## src/rtl/fetch_stage.sv

```systemverilog
// rtl/fetch_stage.sv - instruction fetch stage with an IF/ID register, a one-entry hold buffer and squash of redirected reads
// A read is always outstanding outside HOLD; SQUASH keeps the old address on the bus until its response is dropped.
module fetch_stage #(
   parameter logic [15:0] RESET_PC = 16'h0000
) (
   input  logic        clk,
   input  logic        rst_n,
   input  logic        stall,
   input  logic        redirect,
   input  logic [15:0] redirect_target,
   output logic        imem_read,
   output logic [15:0] imem_address,
   input  logic [15:0] imem_rdata,
   input  logic        imem_resp,
   output logic        ifid_valid,
   output logic [15:0] ifid_ir,
   output logic [15:0] ifid_pc,
   output logic [3:0]  opcode,
   output logic        ir4,
   output logic        ir5,
   output logic        ir11
);

   typedef enum logic [1:0] {S_REQ, S_HOLD, S_SQUASH} state_t;

   state_t      state_q, state_d;
   logic [15:0] pc_q, pc_d;
   logic [15:0] sq_pc_q, sq_pc_d;
   logic [15:0] hold_ir_q, hold_ir_d;
   logic [15:0] hold_pc_q, hold_pc_d;
   logic        ifid_valid_q, ifid_valid_d;
   logic [15:0] ifid_ir_q, ifid_ir_d;
   logic [15:0] ifid_pc_q, ifid_pc_d;
   logic [15:0] pc_inc;
   logic [15:0] tgt;

   assign pc_inc = pc_q + 16'd2;
   assign tgt    = redirect_target & 16'hFFFE;

   always_comb begin
      state_d      = state_q;
      pc_d         = pc_q;
      sq_pc_d      = sq_pc_q;
      hold_ir_d    = hold_ir_q;
      hold_pc_d    = hold_pc_q;
      ifid_valid_d = ifid_valid_q;
      ifid_ir_d    = ifid_ir_q;
      ifid_pc_d    = ifid_pc_q;
      // An invalid IF/ID entry always reads as a zero (no-op) word and zero PC.
      if (redirect || (!stall && !(state_q == S_HOLD))) begin
         ifid_valid_d = 1'b0;
         ifid_ir_d    = 16'h0000;
         ifid_pc_d    = 16'h0000;
      end
      case (state_q)
         S_REQ: begin
            if (redirect) begin
               if (imem_resp) begin
                  pc_d = tgt;
               end else begin
                  sq_pc_d = tgt;
                  state_d = S_SQUASH;
               end
            end else if (imem_resp) begin
               pc_d = pc_inc;
               if (stall) begin
                  hold_ir_d = imem_rdata;
                  hold_pc_d = pc_inc;
                  state_d   = S_HOLD;
               end else begin
                  ifid_valid_d = 1'b1;
                  ifid_ir_d    = imem_rdata;
                  ifid_pc_d    = pc_inc;
               end
            end
         end
         S_HOLD: begin
            if (redirect) begin
               pc_d      = tgt;
               hold_ir_d = 16'h0000;
               hold_pc_d = 16'h0000;
               state_d   = S_REQ;
            end else if (!stall) begin
               ifid_valid_d = 1'b1;
               ifid_ir_d    = hold_ir_q;
               ifid_pc_d    = hold_pc_q;
               hold_ir_d    = 16'h0000;
               hold_pc_d    = 16'h0000;
               state_d      = S_REQ;
            end
         end
         S_SQUASH: begin
            // The latest redirect wins; the outstanding word is never used.
            if (imem_resp) begin
               pc_d    = redirect ? tgt : sq_pc_q;
               state_d = S_REQ;
            end else if (redirect) begin
               sq_pc_d = tgt;
            end
         end
         default: state_d = S_REQ;
      endcase
   end

   always_ff @(posedge clk or negedge rst_n) begin
      if (!rst_n) begin
         state_q      <= S_REQ;
         pc_q         <= RESET_PC;
         sq_pc_q      <= RESET_PC;
         hold_ir_q    <= 16'h0000;
         hold_pc_q    <= 16'h0000;
         ifid_valid_q <= 1'b0;
         ifid_ir_q    <= 16'h0000;
         ifid_pc_q    <= 16'h0000;
      end else begin
         state_q      <= state_d;
         pc_q         <= pc_d;
         sq_pc_q      <= sq_pc_d;
         hold_ir_q    <= hold_ir_d;
         hold_pc_q    <= hold_pc_d;
         ifid_valid_q <= ifid_valid_d;
         ifid_ir_q    <= ifid_ir_d;
         ifid_pc_q    <= ifid_pc_d;
      end
   end

   // Read request is held low during reset and decoded from state otherwise.
   assign imem_read    = rst_n && (state_q != S_HOLD);
   assign imem_address = pc_q;
   assign ifid_valid   = ifid_valid_q;
   assign ifid_ir      = ifid_ir_q;
   assign ifid_pc      = ifid_pc_q;
   assign opcode       = ifid_ir_q[15:12];
   assign ir4          = ifid_ir_q[4];
   assign ir5          = ifid_ir_q[5];
   assign ir11         = ifid_ir_q[11];

endmodule

```

## config.mk

```make
export PLATFORM = ihp-sg13g2
export DESIGN_NAME = fetch_stage
export DESIGN_NICKNAME = d
export VERILOG_FILES = /design/src/rtl/fetch_stage.sv
export SDC_FILE = /design/constraint.sdc
export NUM_CORES = 1
export LEC_CHECK = 0
export BUFFER_PORTS_ARGS = -buffer_cell sg13g2_buf_1
export CAP_MARGIN = 25
export CORE_AREA = 18 18 141 144
export DETAILED_ROUTE_END_ITERATION = 10
export DIE_AREA = 0 0 159 162
export HOLD_SLACK_MARGIN = 0.15
export PLACE_DENSITY = 0.85
export SKIP_CTS_REPAIR_TIMING = 1
export SLEW_MARGIN = 20
export SYNTH_ARGS = -nofsm -noshare
export SYNTH_HDL_FRONTEND = slang
export SYNTH_SLANG_ARGS = --single-unit
```

## constraint.sdc

```tcl
create_clock -name clk -period 1.9 [get_ports clk]
set_input_delay 0.38 -clock clk [delete_from_list [all_inputs] [get_ports clk]]
set_output_delay 0.38 -clock clk [all_outputs]
set_load 0.05 [all_outputs]
```

## ihp-sg13g2_excerpts/config.mk

```make
# Excerpt of ihp-sg13g2/config.mk
# The design's config.mk overrides what is set with ?=.
export DONT_USE_CELLS += \
sg13g2_lgcp_1 \
sg13g2_sighold \
sg13g2_slgcp_1 \
sg13g2_dfrbp_2
export MIN_ROUTING_LAYER    ?= Metal2
export MAX_ROUTING_LAYER    ?= Metal5
```

## ihp-sg13g2_excerpts/tech.lef

```lef
# Excerpt of ihp-sg13g2/lef/sg13g2_tech.lef
LAYER Metal1
  TYPE ROUTING ;
  DIRECTION HORIZONTAL ;
  PITCH 0.42 ;
  WIDTH 0.16 ;
END Metal1
LAYER Metal2
  TYPE ROUTING ;
  DIRECTION VERTICAL ;
  PITCH 0.48 ;
  WIDTH 0.20 ;
END Metal2
LAYER Metal3
  TYPE ROUTING ;
  DIRECTION HORIZONTAL ;
  PITCH 0.42 ;
  WIDTH 0.20 ;
END Metal3
LAYER Metal4
  TYPE ROUTING ;
  DIRECTION VERTICAL ;
  PITCH 0.48 ;
  WIDTH 0.20 ;
END Metal4
LAYER Metal5
  TYPE ROUTING ;
  DIRECTION HORIZONTAL ;
  PITCH 0.42 ;
  WIDTH 0.20 ;
END Metal5
# Excerpt of ihp-sg13g2/lef/sg13g2_stdcell.lef
SITE CoreSite
  CLASS CORE ;
  SIZE 0.48 BY 3.78 ;
END CoreSite
```

## ihp-sg13g2_excerpts/setRC.tcl

```tcl
# Excerpt of ihp-sg13g2/setRC.tcl
# Resistance in kohm and capacitance in pF, per um of wire. Final timing uses extracted values instead.
set_layer_rc -layer Metal2 -resistance 2.53519E-03 -capacitance 1.69121E-04
set_layer_rc -layer Metal3 -resistance 1.54329E-03 -capacitance 1.82832E-04
set_layer_rc -layer Metal4 -resistance 6.31424E-04 -capacitance 1.66454E-04
set_layer_rc -layer Metal5 -resistance 6.84051E-04 -capacitance 8.57431E-05
set_wire_rc -signal -resistance 2.07259E-03 -capacitance 1.73072E-04
set_wire_rc -clock -resistance 2.48603E-03 -capacitance 1.44812E-04
```

## ihp-sg13g2_excerpts/cells.lib

```liberty
/* An excerpt, not the whole library; the values are those that the flow read. It holds, for a
   selection of cell families, the type with the most total area after synthesis (run 1). It also
   covers part of the worst setup path after layout (run 1). Some of that path's arcs have their
   delay table, in full. Of an arc's conditions, only those that set its delay on the path are kept.
   The other tables are samples, cut to their first index points. Everything else is left out. */
/* ihp-sg13g2/lib/sg13g2_stdcell_typ_1p20V_25C.lib */
library (sg13g2_stdcell_typ_1p20V_25C) {
  delay_model : table_lookup;
  capacitive_load_unit (1,pf);
  leakage_power_unit : "1pW";
  time_unit : "1ns";
  voltage_unit : "1V";
  nom_temperature : 25;
  nom_voltage : 1.2;
  operating_conditions (sg13g2_stdcell_typ_1p20V_25C) {
    process : 1;
    temperature : 25;
    voltage : 1.2;
  }
  lu_table_template (TIMING_DELAY_7x7ds1) {
    variable_1 : input_net_transition;
    variable_2 : total_output_net_capacitance;
  }
  power_lut_template (passive_POWER_7x1ds1) {
    variable_1 : input_transition_time;
  }
  cell (sg13g2_a21o_1) {
    area : 12.7008;
    pin (X) {
      direction : "output";
      function : "((A1*A2)+B1)";
      timing () {
        related_pin : "A2";
        timing_sense : positive_unate;
        timing_type : combinational;
        when : "!B1";
        cell_rise (TIMING_DELAY_7x7ds1) {
          index_1 ("0.0186, 0.0966, 0.174, 0.3294, 0.6408, 1.263, 2.5074");
          index_2 ("0.001, 0.0234, 0.039, 0.0648, 0.108, 0.18, 0.3");
          values ( \
            "0.0846909, 0.155278, 0.199183, 0.271057, 0.390935, 0.59023, 0.922085", \
            "0.117911, 0.188922, 0.232824, 0.304773, 0.424575, 0.62442, 0.95584", \
            "0.142171, 0.214277, 0.258252, 0.330322, 0.450171, 0.649512, 0.981379", \
            "0.17877, 0.252846, 0.296815, 0.3688, 0.488619, 0.687889, 1.01985", \
            "0.232075, 0.311295, 0.355585, 0.427341, 0.546953, 0.74658, 1.07855", \
            "0.304253, 0.394796, 0.439326, 0.510855, 0.629981, 0.829792, 1.16153", \
            "0.400099, 0.509819, 0.556676, 0.629451, 0.749362, 0.949057, 1.28164" \
          );
        }
      }
    }
    pin (A1) {
      direction : "input";
      capacitance : 0.00271758;
    }
    pin (A2) {
      direction : "input";
      capacitance : 0.00280734;
    }
    pin (B1) {
      direction : "input";
      capacitance : 0.00263163;
    }
  }
  cell (sg13g2_a22oi_1) {
    area : 10.8486;
    cell_leakage_power : 138.865;
    pin (Y) {
      direction : "output";
      function : "!((A1*A2)+(B1*B2))";
    }
    pin (A1) {
      direction : "input";
      capacitance : 0.00310361;
    }
    pin (A2) {
      direction : "input";
      capacitance : 0.00309569;
    }
    pin (B1) {
      direction : "input";
      capacitance : 0.00303787;
    }
    pin (B2) {
      direction : "input";
      capacitance : 0.00301539;
    }
  }
  cell (sg13g2_dfrbpq_1) {
    area : 48.9888;
    cell_leakage_power : 510.516;
    pin (Q) {
      direction : "output";
      function : "IQ";
    }
    pin (CLK) {
      direction : "input";
      capacitance : 0.00276968;
      internal_power () {
        rise_power (passive_POWER_7x1ds1) {
          index_1 ("0.0186, 0.0966");
          values ( \
            "0.0110468, 0.0106605" \
          );
        }
      }
    }
    pin (D) {
      direction : "input";
      capacitance : 0.00141962;
    }
    pin (RESET_B) {
      direction : "input";
      capacitance : 0.00508666;
    }
    ff (IQ,IQN) {
      clear : "RESET_B'";
      clocked_on : "CLK";
      next_state : "D";
    }
  }
  cell (sg13g2_nand2_1) {
    area : 7.2576;
    cell_leakage_power : 81.2456;
    pin (Y) {
      direction : "output";
      function : "!(A*B)";
    }
    pin (A) {
      direction : "input";
      capacitance : 0.00288593;
    }
    pin (B) {
      direction : "input";
      capacitance : 0.00297812;
    }
  }
  cell (sg13g2_o21ai_1) {
    area : 9.072;
    cell_leakage_power : 126.64;
    pin (Y) {
      direction : "output";
      function : "!((A1+A2)*B1)";
      timing () {
        related_pin : "B1";
        timing_sense : negative_unate;
        timing_type : combinational;
        when : "(!A1 * A2)";
        cell_fall (TIMING_DELAY_7x7ds1) {
          index_1 ("0.0186, 0.0966, 0.174, 0.3294, 0.6408, 1.263, 2.5074");
          index_2 ("0.001, 0.0234, 0.039, 0.0648, 0.108, 0.18, 0.3");
          values ( \
            "0.0305325, 0.125421, 0.189685, 0.295857, 0.473533, 0.769475, 1.2627", \
            "0.0513187, 0.164905, 0.230136, 0.336448, 0.514298, 0.81075, 1.30396", \
            "0.0623565, 0.198658, 0.268314, 0.376429, 0.554242, 0.850408, 1.34397", \
            "0.0764785, 0.250706, 0.332275, 0.450627, 0.633447, 0.929889, 1.42266", \
            "0.0946925, 0.325776, 0.429484, 0.57201, 0.778373, 1.08925, 1.58432", \
            "0.116567, 0.429012, 0.565673, 0.750947, 1.00547, 1.36629, 1.89842", \
            "0.139551, 0.558188, 0.747135, 0.995308, 1.33004, 1.78661, 2.42144" \
          );
        }
      }
    }
    pin (A1) {
      direction : "input";
      capacitance : 0.00337155;
    }
    pin (A2) {
      direction : "input";
      capacitance : 0.0033406;
    }
    pin (B1) {
      direction : "input";
      capacitance : 0.00320963;
    }
  }
}
```

Cells and area after synthesis (run 1), for the excerpt's cell types --
Instances and area:
- dfrbpq_1 | number 99, total area 4849.9 sq um
- o21ai_1 | number 78, total area 707.6 sq um
- a22oi_1 | number 59, total area 640.1 sq um
- nand2_1 | number 47, total area 341.1 sq um
- a21o_1 | number 6, total area 76.2 sq um
- other types (22) | number 237, total area 2208.1 sq um
- total | number 526, total area 8823.0 sq um

Cell delays on the worst setup path of the routed design (run 1) --
Extracted parasitics: loads include the wires, and delays are computed at the effective capacitance, not at the whole load.
Start of the path: kind reg2reg, launch clock arrival 0.3352 ns
Arc by arc:
- dfrbpq_1 | arc CLK->Q, edge in and out rise->rise, wire delay to the input 0.0000 ns, input slew 0.0372 ns, load 0.0260 pF, arc delay 0.2378 ns
- nand4_1 | arc B->Y, edge in and out rise->fall, wire delay to the input 0.0004 ns, input slew 0.1115 ns, load 0.0313 pF, arc delay 0.3489 ns
- buf_4 | arc A->X, edge in and out fall->fall, wire delay to the input 0.0009 ns, input slew 0.3630 ns, load 0.0434 pF, arc delay 0.1979 ns
- nor3_2 | arc A->Y, edge in and out fall->rise, wire delay to the input 0.0003 ns, input slew 0.0578 ns, load 0.0246 pF, arc delay 0.1880 ns
- xnor2_1 | arc B->Y, edge in and out rise->rise, wire delay to the input 0.0003 ns, input slew 0.1893 ns, load 0.0095 pF, arc delay 0.1563 ns
- a21o_1 | arc A2->X, edge in and out rise->rise, wire delay to the input 0.0001 ns, input slew 0.1269 ns, load 0.0040 pF, arc delay 0.1368 ns
- o21ai_1 | arc B1->Y, edge in and out rise->fall, wire delay to the input 0.0000 ns, input slew 0.0384 ns, load 0.0036 pF, arc delay 0.0476 ns
At the end point: data arrival time 1.6505 ns, required time 2.1109 ns, setup slack 0.4604 ns

==> results by group, run 1 <==
Min path
  – Hold depth: 3
  – HP Class: in2reg
  – Hold Crit Endpoint: ifid_ir[13]$_DFF_PN0_
  – Worst hold start: imem_rdata[13]

Yosys
  – Seq/Total Area, Yosys: 54.97%
  – Synthesized area: 8825 um^2
  – Syn Inst Count: 526
  – Yosys reg bits: 99
  – Synth unique cells: 27
  – Top_reg_cell synth: dfrbpq_1
  – Syn nets: 563
  – Ys Warns: 1
  – Average size of a mapped cell: 16.78 um^2

Drt
  – Routed len/inst: 25.88 um
  – DRC viols: 0
  – Iter 0 DRT Violations: 224
  – Pre-Repair DR Iteration Count: 4
  – Total wire length: 17210 um
  – Post-DRT Antenna Nets: 0
  – DR vias/cell: 6.251
  – Vias: 4157

Timing
  – RSZ-0062 raised after global routing: false
  – Max-fanout violation count: 1
  – Maximum clock frequency: 694.7 MHz
  – Post-route minimum period: 1.440 ns
  – Hold Fails Final Rpt: 0
  – Final worst path period share: 75.77%
  – Clock Skew: 0.004526 ns
  – Final setup viols: 0
  – Slew at the pin closest to its max-slew limit: 0.3630 ns
  – Final setup TNS: 0 ns
  – Slew Viols, Final: 0
  – Hold slack: 0.2255 ns
  – Relative slew slack: 85.52%

Pwr
  – Part of the power in registers: 63.4%
  – P_sw: 1.179 mW
  – Logic pwr share: 14.3%
  – Power Total: 5.250 mW
  – Sw frac: 22.47%
  – Power Internal: 4.070 mW
  – Clock Power Share: 22.4%
  – Power Density: 525.8 nW/um^2
  – Worst VDD drop: 9.178 mV
  – Leakage: 383.6 nW

Finish
  – Design area: 9985 um^2
  – Number of diodes: 0
  – Share of cells above drive strength 1: 4.812%
  – Most common cell after layout, fill and taps aside: buf_1
  – Area growth, synth to finish: 13.14%
  – Post-layout nets: 691
  – # fillers: 754
  – Core Util, Final: 65.40%
  – Most frequent cells in the layout: 150 x buf_1, 99 x dfrbpq_1, 78 x o21ai_1

Worst setup path
  – R2R Path Start: imem_address[2]$_DFFE_PN0P_
  – Crit Reg-Reg Endpoint: ifid_pc[12]$_DFF_PN0_
  – Crit start category: flop
  – Worst setup EP type: flop
  – Slowest cell on crit path: nand4_1
  – Top cell family by delay on the critical path: simple AND/OR/NAND/NOR gates
  – Critical Path AT: 1.65 ns
  – Worst reg-to-reg path cell count: 6
  – Slowest stage delay, CP: 0.35 ns
  – Critical path required time: 2.11 ns
  – R2R Setup Slk: 0.46 ns
  – Crit-path max FO: 8
  – WS Path Type: reg2reg
  – Buffers & Inverters on Critical Path: 1
  – CP Cell Sequence: nand4_1 > buf_4 > nor3_2 > xnor2_1 > a21o_1 > o21ai_1
  – Crit. path cell count: 6

Clock tree
  – CTS buffer count: 17
  – Clk buf depth: 2
  – Reg clk slew, reported paths: 0.04 ns
  – H-tree depth: 4
  – Later-pin clock latency in the skew report: 0.34 ns
  – Clock sink count: 99
  – CTS tree: built
  – Clock Tree Root: buf_4

Global routing
  – Largest net degree at the start of global routing: 17
  – GR Metal4 Demand/Resource: 0.1074%
  – GR Overflow Total: 0
  – Gr usage total: 9.175%
  – Vias in the first global route: 4325
  – GR Layer Usage Metal2: 23.98%
  – Initial antenna violation count: 0
  – Most Crowded Layer GR: Metal2
  – Metal3 Track Usage GR: 13.95%
  – First-pass GRT wire length: 27710 um

Floorplanning
  – Chip width: 159 um
  – Initial Util: 57.80%
  – Core Rows: 33
  – Core Area: 15270 um^2
  – Die H: 162 um
  – # IOs: 94
  – TAP cells: 0
  – Die Area: 25760 um^2

Status
  – Outcome: finished with violations
  – Failing checks: max-fanout violations

Placement
  – IO buf count: 92
  – Placed Area: 9522 um^2
  – Final RePlAce weighted congestion: 0.5342
  – Dpl hpwl: 13640 um

Job
  – Max Cap Violations: 0
layer usage:
layer | up-vias | routed length, um
Metal1 | 2152 | -
Metal2 | 1901 | 9042
Metal3 | 98 | 7424
Metal4 | 6 | 709
Metal5 | - | 34
worst max-delay path by stage:
| stage | start | slack, ns | end |
|---|---|---|---|
| floorplan | imem_address[1]$_DFFE_PN0P_ | 0.58 | ifid_pc[14]$_DFF_PN0_ |
| global placement | imem_resp | 0.27 | ifid_ir[2]$_DFF_PN0_ |
| detailed placement | stall | 0.25 | hold_ir_q[3]$_DFFE_PN0P_ |
| CTS | imem_address[2]$_DFFE_PN0P_ | 0.47 | ifid_pc[11]$_DFF_PN0_ |
| global route | state_q[0]$_DFFE_PN0P_ | 0.36 | hold_ir_q[0]$_DFFE_PN0P_ |
| finish | imem_address[2]$_DFFE_PN0P_ | 0.46 | ifid_pc[12]$_DFF_PN0_ |
layout make-up:
type,count,area (um^2),area share (%)
sequential,99,4850,48.57
multi-input combinational,325,3213,32.18
timing repair buffer,155,1154,11.56
clock buffer,17,391.9,3.925
inverter,56,304.8,3.053
clock inverter,13,70.76,0.7087
worst min-delay path, delay by kind of cell:
kind	cells	cell delay (ns)
buf+inv	2	0.09
compound gates	1	0.05
power groups by stage:
stage | Clock, mW | Combinational, mW | Sequential, mW
2_1_floorplan | 0 | 0.380 | 3.49
4_1_cts | 1.20 | 0.754 | 3.33
5_1_grt | 1.28 | 0.828 | 3.35
3_5_place_dp | 0 | 0.750 | 3.36
6_report | 1.17 | 0.749 | 3.33
3_3_place_gp | 0 | 0.722 | 3.34
cells in the mapped netlist (all sizes together), types with 5 or more instances:
master / count / area, um^2
xnor2: 13 / 188.7
nor2: 37 / 272.2
mux2: 9 / 163.3
a21o: 6 / 76.20
nor2b: 7 / 63.50
o21ai: 78 / 707.6
inv: 56 / 304.8
a22oi: 59 / 640.1
buf: 46 / 457.2
nand2: 48 / 352.0
dfrbpq: 99 / 4850
nand2b: 5 / 45.36
nor3: 9 / 103.4
a21oi: 31 / 281.2
nor4: 5 / 108.9
sequential cells by signal (all words and copies together) (netlist names):
| register | count |
|---|---|
| hold_ir_q | 16 |
| hold_pc_q | 16 |
| ifid_ir | 16 |
| ifid_pc | 16 |
| imem_address | 16 |
| sq_pc_q | 16 |
| state_q | 2 |
| ifid_valid | 1 |
through the flow:
stage               instances  worst slack (ns)
floorplan                 526            0.5772
global placement          635            0.2743
detailed placement        635            0.2485
CTS                       665            0.4682
global route              665            0.3605
finish                    665            0.4604
cell families (layout without fill, tap and decap cells):
family                    Yosys count  in the layout  share of synthesized area, %
AOI/OAI and AO/OA                 177            177                         19.82
xor gates and xnor gates           15             15                         2.468
buffers and inverters             102            241                         8.637
DFF                                99             99                         54.97
muxes                               9              9                         1.851
and+or+nand+nor                   124            124                         12.26
No activity file was read; power rests on OpenSTA's default activity.
==> run 2: changes to the inputs <==
--- a/config.mk
+++ b/config.mk
@@ -5,13 +5,14 @@
 export SDC_FILE = /design/constraint.sdc
 export NUM_CORES = 1
 export LEC_CHECK = 0
+export ABC_AREA = 1
 export BUFFER_PORTS_ARGS = -buffer_cell sg13g2_buf_1
 export CAP_MARGIN = 25
-export CORE_AREA = 18 18 141 144
+export CORE_AREA = 18 18 152 155
 export DETAILED_ROUTE_END_ITERATION = 10
-export DIE_AREA = 0 0 159 162
+export DIE_AREA = 0 0 170 173
 export HOLD_SLACK_MARGIN = 0.15
-export PLACE_DENSITY = 0.85
+export PLACE_DENSITY = 0.78
 export SKIP_CTS_REPAIR_TIMING = 1
 export SLEW_MARGIN = 20
 export SYNTH_ARGS = -nofsm -noshare
==> constraint.sdc (replaced) <==
create_clock -name clk -period 1.25 [get_ports clk]
set_input_delay 0.25 -clock clk [delete_from_list [all_inputs] [get_ports clk]]
set_output_delay 0.25 -clock clk [all_outputs]
set_load 0.05 [all_outputs]
==> run 2 against run 1 <==
Against the previous run:
- the flow finishes with violations (max-fanout violations, negative setup slack)
- fmax decreased by 5.5%
- non-clock buffer count increased by 86
- via count increased by 14%
- final cell count increased by 26%
- die area increased by 14%
- largest power group unchanged
==> results by group, run 2 <==
Status
  – Outcome: finished with violations
  – Failing checks: max-fanout violations, negative setup slack

Pwr
  – Worst VDD drop: 10.05 mV
  – Power Density: 736.4 nW/um^2
  – Leakage: 490.4 nW

Clock tree
  – Reg clk slew, reported paths: 0.04 ns
  – Later-pin clock latency in the skew report: 0.34 ns
  – CTS buffer count: 17
  – CTS tree: built
  – Clk buf depth: 2
  – Clock sink count: 99
  – Clock Tree Root: buf_4
  – H-tree depth: 4

Floorplanning
  – # IOs: 94
  – Initial Util: 49.54%
  – Core Area: 18160 um^2
  – TAP cells: 0
  – Die H: 173 um
  – Die Area: 29410 um^2
  – Core Rows: 36
  – Chip width: 170 um

Yosys
  – Yosys reg bits: 99
  – Syn Inst Count: 607
  – Area share of the largest cell type after synthesis: 53.92%
  – Ys Warns: 1
  – Seq/Total Area, Yosys: 53.92%
  – Synthesized area: 8996 um^2
  – Top_reg_cell synth: dfrbpq_1
  – Syn nets: 644
  – Synth area leaders: dfrbpq_1 54%, nand2_1 12%, o21ai_1 8.9%
  – Average size of a mapped cell: 14.82 um^2
  – Synth area leader: dfrbpq_1
  – Top-count cell post-synth: nand2_1
  – Synth unique cells: 25
  – Synth top cells by count: 151 x nand2_1, 99 x dfrbpq_1, 88 x o21ai_1

Worst setup path
  – WS Path Type: reg2reg
  – Slowest stage delay, CP: 0.19 ns
  – Buffers & Inverters on Critical Path: 2
  – Critical path's most frequent cell: nand2_2
  – Crit-path max FO: 4
  – CP Cell Sequence: nand2_2 > nor3_2 > nand4_1 > nor3_2 > nand3_1 > buf_4 > nor3_2 > buf_2 > nand2_2 > nand2_2 > nand2_2 > o21ai_1 > nand2_1
  – Slowest cell on crit path: dfrbpq_2
  – Critical Path AT: 1.75 ns
  – Crit start category: flop
  – Worst setup EP type: flop
  – Top cell family by delay on the critical path: simple AND/OR/NAND/NOR gates
  – Critical path required time: 1.47 ns

Job
  – Max Cap Violations: 0

Finish
  – Most frequent cells in the layout: 171 x buf_1, 147 x nand2_1, 93 x dfrbpq_1
  – Design area: 11450 um^2
  – Most common cell after layout, fill and taps aside: buf_1
  – # fillers: 941
  – Finished Layout Cells: 839
  – Share of cells above drive strength 1: 10.73%
  – Post-layout nets: 865
  – Area growth, synth to finish: 27.31%
  – Number of diodes: 0

Drt
  – DRC viols: 0
  – DR vias/cell: 5.665
  – WL Metal2: 10000 um
  – Pre-Repair DR Iteration Count: 4
  – Metal4 WL: 639 um
  – Total wire length: 18850 um
  – Routed len/inst: 22.46 um
  – Metal3 WL: 8205 um
  – Post-DRT Antenna Nets: 0
  – Iter 0 DRT Violations: 302
  – Vias: 4753

Timing
  – Final setup TNS: -3.397 ns
  – Max-fanout violation count: 1
  – Final WS setup: -0.2737 ns
  – Relative slew slack: 89.70%
  – Post-route minimum period: 1.524 ns
  – Slew Viols, Final: 0
  – Final setup viols: 21
  – Final worst path period share: 121.9%
  – RSZ-0062 raised after global routing: true
  – Maximum clock frequency: 656.3 MHz
  – Clock Skew: 0.005007 ns
  – Slew at the pin closest to its max-slew limit: 0.2583 ns
  – Hold Fails Final Rpt: 0

Global routing
  – Vias in the first global route: 4823
  – First-pass GRT wire length: 29700 um
  – Gr usage total: 8.613%
  – GR Overflow Total: 0
  – Largest net degree at the start of global routing: 17
  – Initial antenna violation count: 0

Placement
  – Dpl hpwl: 14740 um
  – IO buf count: 92
  – Final RePlAce weighted congestion: 0.4989
  – DP Cell Count: 773
  – Placed Area: 10390 um^2

Min path
  – HP Class: in2reg
run 2: cell count changes after synthesis, moves of 5 or more:
cell      change
xnor2_1       -6
nand2_1     +104
nand3_1      +26
a21oi_1       +7
nor4_2        -5
buf_1        +21
a221oi_1      +7
inv_1         +9
o21ai_1      +10
a22oi_1      -41
mux2_1        -9
buf_2        -22
run 2: power breakdown:
group	internal, mW	total [mW]	switching [mW]
logic	0.521	1.51	0.990
clock network	0.998	1.80	0.798
registers	4.94	5.13	0.183
run 2: area by class of cell:
| cell class | instances | area [um^2] | area share (%) |
|---|---|---|---|
| clock buffer | 17 | 391.9 | 3.422 |
| clock inverter | 13 | 70.76 | 0.6179 |
| inverter | 67 | 373.8 | 3.264 |
| multi-input combinational | 402 | 3527 | 30.80 |
| sequential | 99 | 4861 | 42.44 |
| timing repair buffer | 241 | 2228 | 19.45 |
run 2: logic make-up (layout without fill, tap and decap cells):
| group | Yosys count | count (layout) | synth area share, % |
|---|---|---|---|
| AO/OA/AOI/OAI | 156 | 156 | 16.77 |
| XOR/XNOR | 8 | 8 | 1.291 |
| buffers and inverters | 106 | 338 | 7.282 |
| flip-flops | 99 | 99 | 53.92 |
| AND/OR/NAND/NOR | 238 | 238 | 20.74 |
run 2: metal layers:
metal   GRT usage (%)  part of all wire (%)
Metal2          21.28                    53
Metal5              0                     0
Metal4         0.1969                   3.4
Metal3          13.75                    44
run 2: worst paths after layout:
path                                                   from                  endpoint  slack (ns)  cells past startpoint
max in group asynchronous                             rst_n      ifid_pc[3]$_DFF_PN0_        0.64                      4
worst min-delay path                    redirect_target[14]   sq_pc_q[14]$_DFFE_PN0P_        0.19                      4
worst max-delay path            imem_address[2]$_DFFE_PN0P_     ifid_pc[15]$_DFF_PN0_       -0.27                     13
worst max register to register  imem_address[2]$_DFFE_PN0P_     ifid_pc[15]$_DFF_PN0_       -0.27                     13
min in group asynchronous                             rst_n  hold_ir_q[1]$_DFFE_PN0P_        0.23                      2
worst min register to register       sq_pc_q[0]$_DFFE_PN0P_    sq_pc_q[0]$_DFFE_PN0P_        0.29                      2
run 2: per-stage QoR:
| stage | worst slack, ns | power (mW) | util (%) | hold WS [ns] |
|---|---|---|---|---|
| 2_1_floorplan | -0.4157 | 6.046 | - | 0.2457 |
| 3_3_place_gp | -0.1191 | 6.521 | 57.22 | 0.2551 |
| 3_5_place_dp | -0.2030 | 6.589 | 57.22 | 0.2709 |
| 4_1_cts | -0.2093 | 8.387 | 59.77 | 0.07943 |
| 5_1_grt | -0.3778 | 8.800 | 63.07 | 0.1703 |
| 6_report | -0.2737 | 8.433 | 63.07 | 0.1879 |
run 2: worst reg2reg max path: stages, from the launching register on:
cell and delay [ns]:
dfrbpq_2 0.19, nand2_2 0.08, nor3_2 0.09, nand4_1 0.15, nor3_2 0.14, nand3_1 0.10, buf_4 0.10, nor3_2 0.12
buf_2 0.12, nand2_2 0.05, nand2_2 0.05, nand2_2 0.06, o21ai_1 0.10, nand2_1 0.05
==> run 3: changes to the inputs <==
--- a/config.mk
+++ b/config.mk
@@ -8,11 +8,11 @@
 export ABC_AREA = 1
 export BUFFER_PORTS_ARGS = -buffer_cell sg13g2_buf_1
 export CAP_MARGIN = 25
-export CORE_AREA = 18 18 152 155
+export CORE_AREA = 18 18 113 210
 export DETAILED_ROUTE_END_ITERATION = 10
-export DIE_AREA = 0 0 170 173
+export DIE_AREA = 0 0 131 228
 export HOLD_SLACK_MARGIN = 0.15
-export PLACE_DENSITY = 0.78
+export PLACE_DENSITY = 0.77
 export SKIP_CTS_REPAIR_TIMING = 1
 export SLEW_MARGIN = 20
 export SYNTH_ARGS = -nofsm -noshare
==> run 3 against run 2 <==
Against the previous run:
- the flow still finishes with violations (max-fanout violations, negative setup slack)
- critical path type unchanged
- sequential share of layout area down 0.18 points
- fmax rose by 1.1%
- clock-buffer cell count stayed put
- final cell count is 2.5% lower
==> results by group, run 3 (synthesized netlist as in run 2, its figures left out) <==
Clock tree
  – Clock sink count: 99
  – Clock Tree Root: buf_8
  – H-tree depth: 4
  – Clk buf depth: 2
  – Reg clk slew, reported paths: 0.03 ns
  – CTS buffer count: 17
  – CTS tree: built
  – Later-pin clock latency in the skew report: 0.29 ns

Floorplanning
  – Core Area: 17870 um^2
  – Initial Util: 50.34%
  – Chip width: 131 um
  – Die Area: 29870 um^2
  – Core Rows: 50
  – Die H: 228 um
  – # IOs: 94
  – TAP cells: 0

Timing
  – Post-route minimum period: 1.507 ns
  – Slew at the pin closest to its max-slew limit: 0.2563 ns
  – Clock Skew: 0.006503 ns
  – Slew Viols, Final: 0
  – Relative slew slack: 89.78%
  – Final worst path period share: 120.5%
  – Final setup viols: 17
  – Hold Fails Final Rpt: 0
  – Max-fanout violation count: 1
  – Final WS setup: -0.2566 ns
  – Maximum clock frequency: 663.8 MHz
  – RSZ-0062 raised after global routing: true

Drt
  – Routed len/inst: 23.61 um
  – DR vias/cell: 5.917
  – Vias: 4840
  – Total wire length: 19310 um
  – Post-DRT Antenna Nets: 0
  – Pre-Repair DR Iteration Count: 5
  – Iter 0 DRT Violations: 254
  – DRC viols: 0

Pwr
  – Leakage: 470.8 nW
  – Worst VDD drop: 11.02 mV
  – Power Density: 826.4 nW/um^2
  – Power Total: 9.500 mW

Worst setup path
  – Critical path required time: 1.43 ns
  – WS Path Type: reg2reg
  – Worst setup EP type: flop
  – Top cell family by delay on the critical path: simple AND/OR/NAND/NOR gates
  – Slowest cell on crit path: dfrbpq_2
  – Buffers & Inverters on Critical Path: 3
  – Crit-path max FO: 3
  – Slowest stage delay, CP: 0.19 ns
  – CP Cell Sequence: nand2_2 > nor3_2 > nand4_1 > nor3_2 > nand3_1 > buf_4 > nor3_2 > xnor2_1 > buf_1 > inv_2 > o21ai_1 > nand2_1
  – Crit start category: flop
  – Critical Path AT: 1.68 ns
  – Critical path's most frequent cell: nor3_2

Finish
  – Most common cell after layout, fill and taps aside: buf_1
  – Area of the multi-input gates: 3524 um^2
  – Post-layout nets: 844
  – Area growth, synth to finish: 27.79%
  – Share of cells above drive strength 1: 9.413%
  – # fillers: 922
  – Design area: 11500 um^2
  – Number of diodes: 0
  – Seq. cell area: 4859 um^2
  – Most frequent cells in the layout: 176 x buf_1, 149 x nand2_1, 94 x dfrbpq_1
  – Core Util, Final: 64.32%
  – Finished Layout Cells: 818

Global routing
  – Largest net degree at the start of global routing: 17
  – Initial antenna violation count: 0
  – First-pass GRT wire length: 30510 um
  – Gr usage total: 9.070%
  – GR Overflow Total: 0
  – Vias in the first global route: 4659

Status
  – Failing checks: max-fanout violations, negative setup slack
  – Outcome: finished with violations

Job
  – Max Cap Violations: 0

Placement
  – Final RePlAce weighted congestion: 0.5243
  – DP Cell Count: 773
  – Dpl hpwl: 15640 um
  – IO buf count: 92
  – Placed Area: 10430 um^2

Min path
  – HP Class: in2reg
==> run 3: layout make-up <==
cell class | count | area share, %
clock inverter | 13 | 0.6155
sequential | 99 | 42.27
inverter | 67 | 3.267
timing repair buffer | 220 | 16.68
multi-input combinational | 402 | 30.65
clock buffer | 17 | 6.518
==> run 3: tightest hold or removal path, delay by kind of cell <==
kind                   cells  cell delay [ns]
AO/OA/AOI/OAI              1             0.06
buffers and inverters      2             0.09
==> run 3: per-stage QoR <==
| stage | setup TNS, ns | setup slack (ns) | hold slack [ns] |
|---|---|---|---|
| 2_1_floorplan | -4.767 | -0.4157 | 0.2457 |
| 3_3_place_gp | -1.290 | -0.1447 | 0.2557 |
| 3_5_place_dp | -2.466 | -0.2014 | 0.2605 |
| 4_1_cts | -2.562 | -0.2159 | 0.1286 |
| 5_1_grt | -4.869 | -0.3680 | 0.1512 |
| 6_report | -2.610 | -0.2566 | 0.1475 |
==> run 3: final timing paths <==
check	startpoint	endpoint	slack (ns)	cells after the start
worst min-delay path	imem_rdata[10]	hold_ir_q[10]$_DFFE_PN0P_	0.15	3
worst max register to register	imem_address[2]$_DFFE_PN0P_	ifid_pc[14]$_DFF_PN0_	-0.26	12
max in group asynchronous	rst_n	ifid_ir[9]$_DFF_PN0_	0.47	3
min in group asynchronous	rst_n	sq_pc_q[11]$_DFFE_PN0P_	0.41	2
worst min register to register	sq_pc_q[0]$_DFFE_PN0P_	sq_pc_q[0]$_DFFE_PN0P_	0.27	2
worst max-delay path	imem_address[2]$_DFFE_PN0P_	ifid_pc[14]$_DFF_PN0_	-0.26	12
==> run 3: power by group <==
group | internal, mW | switching (mW)
Sequential | 4.95 | 0.187
Clock | 1.95 | 0.948
Combinational | 0.489 | 0.980
==> run 3: per-layer routing <==
metal   vias to the layer above  wire length [um]  share of wire (%)  track usage [%]
Metal5                        -                 0                  0                0
Metal1                     2477                 -                  -                -
Metal3                      180              7342                 38            11.89
Metal4                        0               998                5.2           0.2394
Metal2                     2183             10970                 57            26.17
